[src/rtl/axi_inf_write_slave_core.sv]
// AXI4 write-channel responder: one AW burst at a time, W beats forwarded to a
// local store port with back-pressure, one B response per burst. Illegal size,
// unsupported burst type or bad WLAST framing is answered with SLVERR.
module axi_inf_write_slave_core #(
  parameter int IDSIZE = 3,
  parameter int LSIZE  = 10,
  parameter int ASIZE  = 32,
  parameter int DSIZE  = 256
) (
  input  logic                 axi_aclk,
  input  logic                 axi_reset,
  input  logic [IDSIZE-1:0]    axi_awid,
  input  logic [ASIZE-1:0]     axi_awaddr,
  input  logic [LSIZE-1:0]     axi_awlen,
  input  logic [2:0]           axi_awsize,
  input  logic [1:0]           axi_awburst,
  input  logic                 axi_awvalid,
  output logic                 axi_awready,
  input  logic [DSIZE-1:0]     axi_wdata,
  input  logic [DSIZE/8-1:0]   axi_wstrb,
  input  logic                 axi_wlast,
  input  logic                 axi_wvalid,
  output logic                 axi_wready,
  output logic [IDSIZE-1:0]    axi_bid,
  output logic [1:0]           axi_bresp,
  output logic                 axi_bvalid,
  input  logic                 axi_bready,
  output logic                 wr_en,
  output logic [ASIZE-1:0]     wr_addr,
  output logic [DSIZE-1:0]     wr_data,
  output logic [DSIZE/8-1:0]   wr_strb,
  input  logic                 wr_ready,
  output logic                 burst_done,
  output logic                 burst_err
);

  localparam int               BPB       = DSIZE / 8;
  localparam logic [2:0]       SIZE_CODE = 3'($clog2(BPB));
  localparam logic [ASIZE-1:0] ADDR_INC  = ASIZE'(BPB);
  localparam logic [LSIZE:0]   BCNT_ONE  = (LSIZE+1)'(1);

  typedef enum logic [1:0] {S_IDLE, S_DATA, S_RESP} state_t;

  state_t             state_q, state_d;
  logic [IDSIZE-1:0]  id_q, id_d;
  logic [ASIZE-1:0]   addr_q, addr_d;
  logic [LSIZE-1:0]   len_q, len_d;
  logic               incr_q, incr_d;
  logic [LSIZE:0]     bcnt_q, bcnt_d;
  logic               err_q, err_d;

  logic [LSIZE:0]     len_ext;
  logic               aw_hs, beat_acc, b_hs, in_range;

  assign len_ext  = {1'b0, len_q};
  assign in_range = (bcnt_q <= len_ext);

  // Handshake outputs are forced low while reset is held.
  assign axi_awready = ~axi_reset & (state_q == S_IDLE);
  assign axi_wready  = ~axi_reset & (state_q == S_DATA) & wr_ready;
  assign axi_bvalid  = ~axi_reset & (state_q == S_RESP);

  assign aw_hs    = axi_awvalid & axi_awready;
  assign beat_acc = axi_wvalid & axi_wready;
  assign b_hs     = axi_bvalid & axi_bready;

  // Store port: a beat is written only while the burst is clean and in range.
  assign wr_en   = beat_acc & ~err_q & in_range;
  assign wr_addr = addr_q;
  assign wr_data = axi_wdata;
  assign wr_strb = axi_wstrb;

  assign axi_bid    = id_q;
  assign axi_bresp  = err_q ? 2'b10 : 2'b00;
  assign burst_done = b_hs;
  assign burst_err  = b_hs & err_q;

  // Next-state: AW capture, beat counting/addressing, framing checks, B hand-off.
  always_comb begin
    state_d = state_q;
    id_d    = id_q;
    addr_d  = addr_q;
    len_d   = len_q;
    incr_d  = incr_q;
    bcnt_d  = bcnt_q;
    err_d   = err_q;
    case (state_q)
      S_IDLE: begin
        if (aw_hs) begin
          id_d    = axi_awid;
          addr_d  = axi_awaddr;
          len_d   = axi_awlen;
          incr_d  = (axi_awburst == 2'b01);
          bcnt_d  = '0;
          err_d   = (axi_awsize != SIZE_CODE) | axi_awburst[1];
          state_d = S_DATA;
        end
      end
      S_DATA: begin
        if (beat_acc) begin
          if (incr_q) addr_d = addr_q + ADDR_INC;
          // Counter stops one past the last legal beat; overrun beats only need "out of range".
          if (in_range) bcnt_d = bcnt_q + BCNT_ONE;
          if (axi_wlast) begin
            if (bcnt_q != len_ext) err_d = 1'b1;
            state_d = S_RESP;
          end else if (bcnt_q >= len_ext) begin
            err_d = 1'b1;
          end
        end
      end
      S_RESP: begin
        if (b_hs) state_d = S_IDLE;
      end
      default: state_d = S_IDLE;
    endcase
  end

  // State and burst-context registers.
  always_ff @(posedge axi_aclk) begin
    if (axi_reset) begin
      state_q <= S_IDLE;
      id_q    <= '0;
      addr_q  <= '0;
      len_q   <= '0;
      incr_q  <= 1'b0;
      bcnt_q  <= '0;
      err_q   <= 1'b0;
    end else begin
      state_q <= state_d;
      id_q    <= id_d;
      addr_q  <= addr_d;
      len_q   <= len_d;
      incr_q  <= incr_d;
      bcnt_q  <= bcnt_d;
      err_q   <= err_d;
    end
  end

endmodule
[config.mk]
export PLATFORM = ihp-sg13g2
export DESIGN_NAME = axi_inf_write_slave_core
export DESIGN_NICKNAME = d
export VERILOG_FILES = /design/src/rtl/axi_inf_write_slave_core.sv
export SDC_FILE = /design/constraint.sdc
export NUM_CORES = 1
export LEC_CHECK = 0
export BUFFER_PORTS_ARGS = -buffer_cell sg13g2_buf_1
export CORE_AREA = 20 20 212 215
export CTS_BUF_LIST = sg13g2_buf_2
export CTS_CLUSTER_DIAMETER = 40
export CTS_CLUSTER_SIZE = 7
export DETAILED_ROUTE_END_ITERATION = 10
export DIE_AREA = 0 0 232 235
export PLACE_DENSITY = 0.6
export SYNTH_ARGS = -nofsm -noshare
export SYNTH_HDL_FRONTEND = slang
export SYNTH_SLANG_ARGS = --single-unit
export TNS_END_PERCENT = 5
[constraint.sdc]
create_clock -name axi_aclk -period 2.8 [get_ports axi_aclk]
set_clock_uncertainty 0.05 [all_clocks]
set_input_delay 0 -clock axi_aclk [delete_from_list [all_inputs] [get_ports axi_aclk]]
set_output_delay 0 -clock axi_aclk [all_outputs]
set_load 0.01 [all_outputs]
==> results of run 1 <==
## critical path, cell delays in order, from the launching register on
cell and delay [ns]:
dfrbpq_1 0.23, nand2b_1 0.12, nand2_1 0.11, nand3_1 0.23, nor2_1 0.38, buf_1 0.25
buf_1 0.20, nand2_1 0.09, o21ai_1 0.04, dlygate4sd3_1 0.38
## timing repair
action / 4_1_cts / 5_1_grt
hold endpoints to repair: 338 / 215
setup endpoints to repair: 0 / 0
hold buffers: 130 / 156
## routing by layer
metal / wire (um) / vias up / part of all wire (%)
Metal5: 56 / - / 0.15
Metal4: 1210 / 4 / 3.2
Metal3: 17400 / 151 / 46
Metal2: 19400 / 2634 / 51
Metal1: - / 2530 / -
## registers in the layout, summed over array words and instances (netlist names)
name and flops:
state_q 2, len_q 10, wr_addr 32, err_q 1
incr_q 1, bcnt_q 11, axi_bid 3
## synth_stat cells
master | instances | area [um^2]
nor4_1 | 8 | 87.1
buf_8 | 3 | 70.8
a21oi_1 | 36 | 327
nor3_2 | 2 | 32.7
dfrbpq_1 | 60 | 2940
buf_1 | 312 | 2260
and3_1 | 5 | 63.5
nand3b_1 | 3 | 38.1
o21ai_1 | 51 | 463
xnor2_1 | 1 | 14.5
nor4_2 | 5 | 109
nor2b_1 | 18 | 163
tielo | 1 | 7.26
a21o_1 | 12 | 152
inv_1 | 23 | 125
nand3_1 | 17 | 154
nand2b_1 | 26 | 236
tiehi | 1 | 7.26
buf_2 | 7 | 63.5
nor2_1 | 39 | 283
xor2_1 | 5 | 72.6
a221oi_1 | 7 | 102
buf_4 | 4 | 58.1
nand4_1 | 9 | 98.0
and2_1 | 11 | 99.8
nand2_1 | 41 | 298
and4_1 | 1 | 14.5
nor3_1 | 22 | 200
or2_1 | 5 | 45.4
a22oi_1 | 15 | 163
mux2_1 | 5 | 90.7
or3_1 | 5 | 63.5
nor2_2 | 1 | 10.9
## cell families (layout without fill, tap and decap cells)
family	after synthesis	after routing	share of synthesized area, %
buf+inv	349	461	29.0
compound gates	121	121	13.5
flops	60	60	33.0
simple gates	218	218	22.4
other cells	2	61	0.163
mux	5	5	1.02
xor+xnor	6	6	0.977
## power groups by stage
| stage | registers (W) | logic [W] | clock network (W) |
|---|---|---|---|
| 2_1_floorplan | 0.00125 | 0.000274 | 0 |
| 3_3_place_gp | 0.00125 | 0.000221 | 0 |
| 3_5_place_dp | 0.00125 | 0.000221 | 0 |
| 4_1_cts | 0.00123 | 0.000356 | 0.000346 |
| 5_1_grt | 0.00123 | 0.000579 | 0.000382 |
| 6_report | 0.00123 | 0.000536 | 0.000337 |
## layout make-up
| cell class | instances | area [um^2] | share of cell area (%) |
|---|---|---|---|
| clock inverter | 4 | 21.8 | 0.172 |
| inverter | 23 | 125 | 0.987 |
| timing repair buffer | 417 | 5620 | 44.3 |
| sequential | 60 | 2940 | 23.2 |
| clock buffer | 17 | 154 | 1.22 |
| tie | 61 | 443 | 3.49 |
| multi-input combinational | 350 | 3380 | 26.6 |
## how the worst max path moves through the flow
stage / startpoint / slack, ns / end
after floorplan: wr_addr[5] / 1.35 / wr_addr[29]
after CTS: state_q[0] / 0.60 / len_q[5]
final: state_q[0] / 0.61 / len_q[5]
after global placement: bcnt_q[7] / 0.98 / bcnt_q[8]
after detailed placement: bcnt_q[7] / 0.94 / bcnt_q[8]
after global routing: state_q[0] / 0.38 / len_q[5]
## stage by stage
stage | setup slack, ns | cell area, um^2 | instances | hold WS [ns] | power, W
4_1_cts | 0.599 | 10100 | 776 | -0.0499 | 0.00193
3_3_place_gp | 0.978 | 7840 | 625 | -0.0500 | 0.00147
6_report | 0.608 | 12700 | 932 | -0.0499 | 0.00210
5_1_grt | 0.382 | 12700 | 932 | -0.0494 | 0.00219
2_1_floorplan | 1.35 | 9340 | 820 | 0.0169 | 0.00152
3_5_place_dp | 0.944 | 7840 | 625 | -0.0500 | 0.00147
==> results.toml, run 1 <==
[worst_setup_path]
r2r_cells = 9
crit_type = "flop to flop"
endpoint_kind = "flop"
arrival_ns = 2.37
r2r_end = "len_q[5]"
startpoint_type = "flop"
ff2ff_setup_slack_ns = 0.61
r2r_start = "state_q[0]"
worst-path-max-fanout = 8
worstPathRequired_ns = 2.98

[detailed_routing]
vias = 5319
routed_wl_um = 38100
viasPerCell = 5.71
drt_iter0_drc = 243
detail_route.wl_per_cell_um = 40.9
drc_errors = 0
detail-route-antenna-nets = 0
dr.pass1.iters = 4

[timing]
drv_fanout = 1
tns_ns = 0
hold_violations = 60
rsz0062_at_grt = "false"
fin_crit_ns = 2.19
fmax_mhz = 456
setup_viol = 0
slew_headroom_pct = 78.8
hold_slack_ns = -0.0499
fin_crit_sh_pct = 78.3
worst_pin_slew_ns = 0.531
slew_violations = 0

[clock_tree]
insertion_delay_ns = 0.34
post-cts-setup-buffers = 0
cts_tree = "built"
cts_sinks = 60
clk_path_buf_depth = 2
cts_root_buf = "buf_2"
post_cts_resized = 0
numCtsBuffers = 17
htree_levels = 4
clk_pin_slew_ns = 0.06

[floorplan]
fp.dieArea_mm2 = 0.0545
die_h_um = 235
tap_cells = 0
core_mm2 = 0.0362
die_x_um = 232
io_pins = 676
start_util_pct = 24.6
core.rowCount = 50

[global_routing]
grt_most_used_layer = "Metal2"
grt_first_pass_wirelength_um = 39700
overflow = 0
use_metal3_pct = 10.9
use_metal4_pct = 1.37
grt.total_usage_pct = 6.70
antenna_found_initial = 0
use_metal2_pct = 14.9
grt_max_degree = 17
grt_pass1_vias = 4852

[pwr]
p_per_area_mw_per_mm2 = 166
pwr-share-clk_pct = 16.0
p_seq_share_pct = 58.5
ir_drop_mv = 2.02
p_sw_w = 0.000477
internal-power_w = 0.00163
swShare_pct = 22.7
p_leak_nw = 1580
combPwrFrac_pct = 25.5

[final_layout]
final_cell_mix = "dlygate4sd3_1, buf_1, dfrbpq_1, tiehi, o21ai_1"
mostFrequentLayoutCell = "dlygate4sd3_1"
fill_cells = 2291
utilization_pct = 35.0
diodes = 0
nets = 1275
drive_above_1_share_pct = 2.68
synthToLayoutAreaGrowth_pct = 42.3

[logic_synthesis]
netlist_instances = 761
syn_area_per_cell_um2 = 11.7
ys_seq_area_share_pct = 33.0
ys_types = 33
yosys_warnings = 1
ys_ff_latch = 60
synth_area_mm2 = 0.00892

[placement]
io_buffers = 98
dpl.hpwl_um = 19400
gp_congestion = 0.546

[outcome]
violations = "hold timing, fanout limit"
status = "finished with violations"

[worst_hold_path]
min-delay-start = "axi_wdata[187]"
worstHoldPathType = "input pin to primary output"
hold_end = "wr_data[187]"
min_path_cells = 0

[flow_run]
cap_violations = 0
No activity file was read; power rests on OpenSTA's default activity.
==> run 2: changes to the inputs <==
clock period = 2.05 ns   (was 2.8 ns; I/O delays follow)
==> results.toml, run 2 (same netlist as run 1, synthesis figures left out) <==
[placement]
placed_area_mm2 = 0.00792
dp.cells = 635
gp_congestion = 0.544
io_buffers = 98
dpl.hpwl_um = 19200

[worst_hold_path]
min-delay-start = "axi_wdata[187]"
hold_end = "wr_data[187]"
worstHoldPathType = "input pin to primary output"
min_path_cells = 0

[global_routing]
grt_first_pass_wirelength_um = 40000
grt.total_usage_pct = 6.72
overflow = 0
antenna_found_initial = 0
grt_max_degree = 17
grt_pass1_vias = 4945

[clock_tree]
insertion_delay_ns = 0.33
numCtsBuffers = 17
cts_root_buf = "buf_2"
htree_levels = 4
cts_hold_buf = 132
post-cts-setup-buffers = 0
cts_sinks = 60
post_cts_resized = 0
clk_path_buf_depth = 2
cts_tree = "built"
clk_pin_slew_ns = 0.06

[final_layout]
diodes = 0
synthToLayoutAreaGrowth_pct = 43.9
largest_reg_flops = 32
stdcell_count = 946
drive_above_1_share_pct = 2.96
final_cell_mix = "dlygate4sd3_1, buf_1, dfrbpq_1, tiehi, o21ai_1"
mostFrequentLayoutCell = "dlygate4sd3_1"
design_area_mm2 = 0.0128
nets = 1289

[timing]
hold_violations = 51
slew_headroom_pct = 87.2
tns_ns = 0
slew_violations = 0
worst_pin_slew_ns = 0.322
drv_fanout = 1
setup_viol = 0
rsz0062_at_grt = "false"
fin_crit_sh_pct = 86.1
hold_slack_ns = -0.0499
fmax_mhz = 567
fin_crit_ns = 1.76

[floorplan]
core_mm2 = 0.0362
die_h_um = 235
tap_cells = 0
core.rowCount = 50
io_pins = 676
fp.dieArea_mm2 = 0.0545
die_x_um = 232
start_util_pct = 24.6

[pwr]
swShare_pct = 22.6
internal-power_w = 0.00223
ir_drop_mv = 3.83
p_seq_share_pct = 58.3
p_per_area_mw_per_mm2 = 225
p_sw_w = 0.000652
combPwrFrac_pct = 25.9
pwr-share-clk_pct = 15.8
p_leak_nw = 1570

[detailed_routing]
detail-route-antenna-nets = 0
viasPerCell = 5.64
drt_iter0_drc = 368
routed_wl_um = 38500
drc_errors = 0
detail_route.wl_per_cell_um = 40.6
vias = 5336
dr.pass1.iters = 4

[flow_run]
cap_violations = 0

[worst_setup_path]
r2r_end = "incr_q"
r2r_start = "state_q[0]"
arrival_ns = 1.71
critPathTopFamily = "simple AND/OR/NAND/NOR gates"
cp_slowest_cell = "nand2_1"
r2r_cells = 8
endpoint_kind = "primary output"
startpoint_type = "flop"
worst-path-max-fanout = 8
slowest_delay_ns = 0.32
crit_chain = "buf_1 -> nand2_1 -> nor3_1 -> nand2_1 -> a21o_1 -> nor2_1 -> buf_1"
critPathBufInv = 2
ff2ff_setup_slack_ns = 0.29
worstPathRequired_ns = 2.00
crit_type = "flop to primary output"

[outcome]
status = "finished with violations"
violations = "hold timing, fanout limit"
==> run 2: power groups by stage <==
stage	clock, W	sequential (W)	combinational (W)
5_1_grt	0.000521	0.00168	0.000804
2_1_floorplan	0	0.00170	0.000374
4_1_cts	0.000475	0.00168	0.000493
3_5_place_dp	0	0.00171	0.000308
6_report	0.000455	0.00168	0.000746
3_3_place_gp	0	0.00171	0.000308
==> run 2: layout make-up <==
cell class                      count  area (um^2)
Clock inverter                      4         21.8
Clock buffer                       17          154
Timing Repair Buffer              431         5760
Fill cell                        2325        23400
Tie cell                           61          443
Sequential cell                    60         2940
Inverter                           23          125
Multi-Input combinational cell    350         3380
==> run 2: how the worst max path moves through the flow <==
stage	startpoint	end	cells after the start
floorplan	wr_addr[5]	wr_addr[29]	9
global placement	wr_addr[5]	wr_addr[31]	7
detailed placement	bcnt_q[7]	bcnt_q[4]	8
CTS	state_q[0]	wr_en	7
global route	state_q[0]	wr_en	7
finish	state_q[0]	wr_en	7
==> run 2: stage by stage <==
step | total power (W) | setup WS, ns | util, %
2_1_floorplan | 0.00208 | 0.597 | -
3_3_place_gp | 0.00201 | 0.354 | 21.9
3_5_place_dp | 0.00201 | 0.368 | 21.9
4_1_cts | 0.00265 | 0.261 | 28.3
5_1_grt | 0.00301 | 0.0355 | 35.4
6_report | 0.00288 | 0.285 | 35.4
==> run 2: layer usage <==
layer / track usage, % / wire length (um) / part of all wire [%]
Metal2: 14.8 / 19500 / 51
Metal3: 11.1 / 17500 / 45
Metal4: 1.36 / 1460 / 3.8
Metal5: 0.126 / 0 / 0
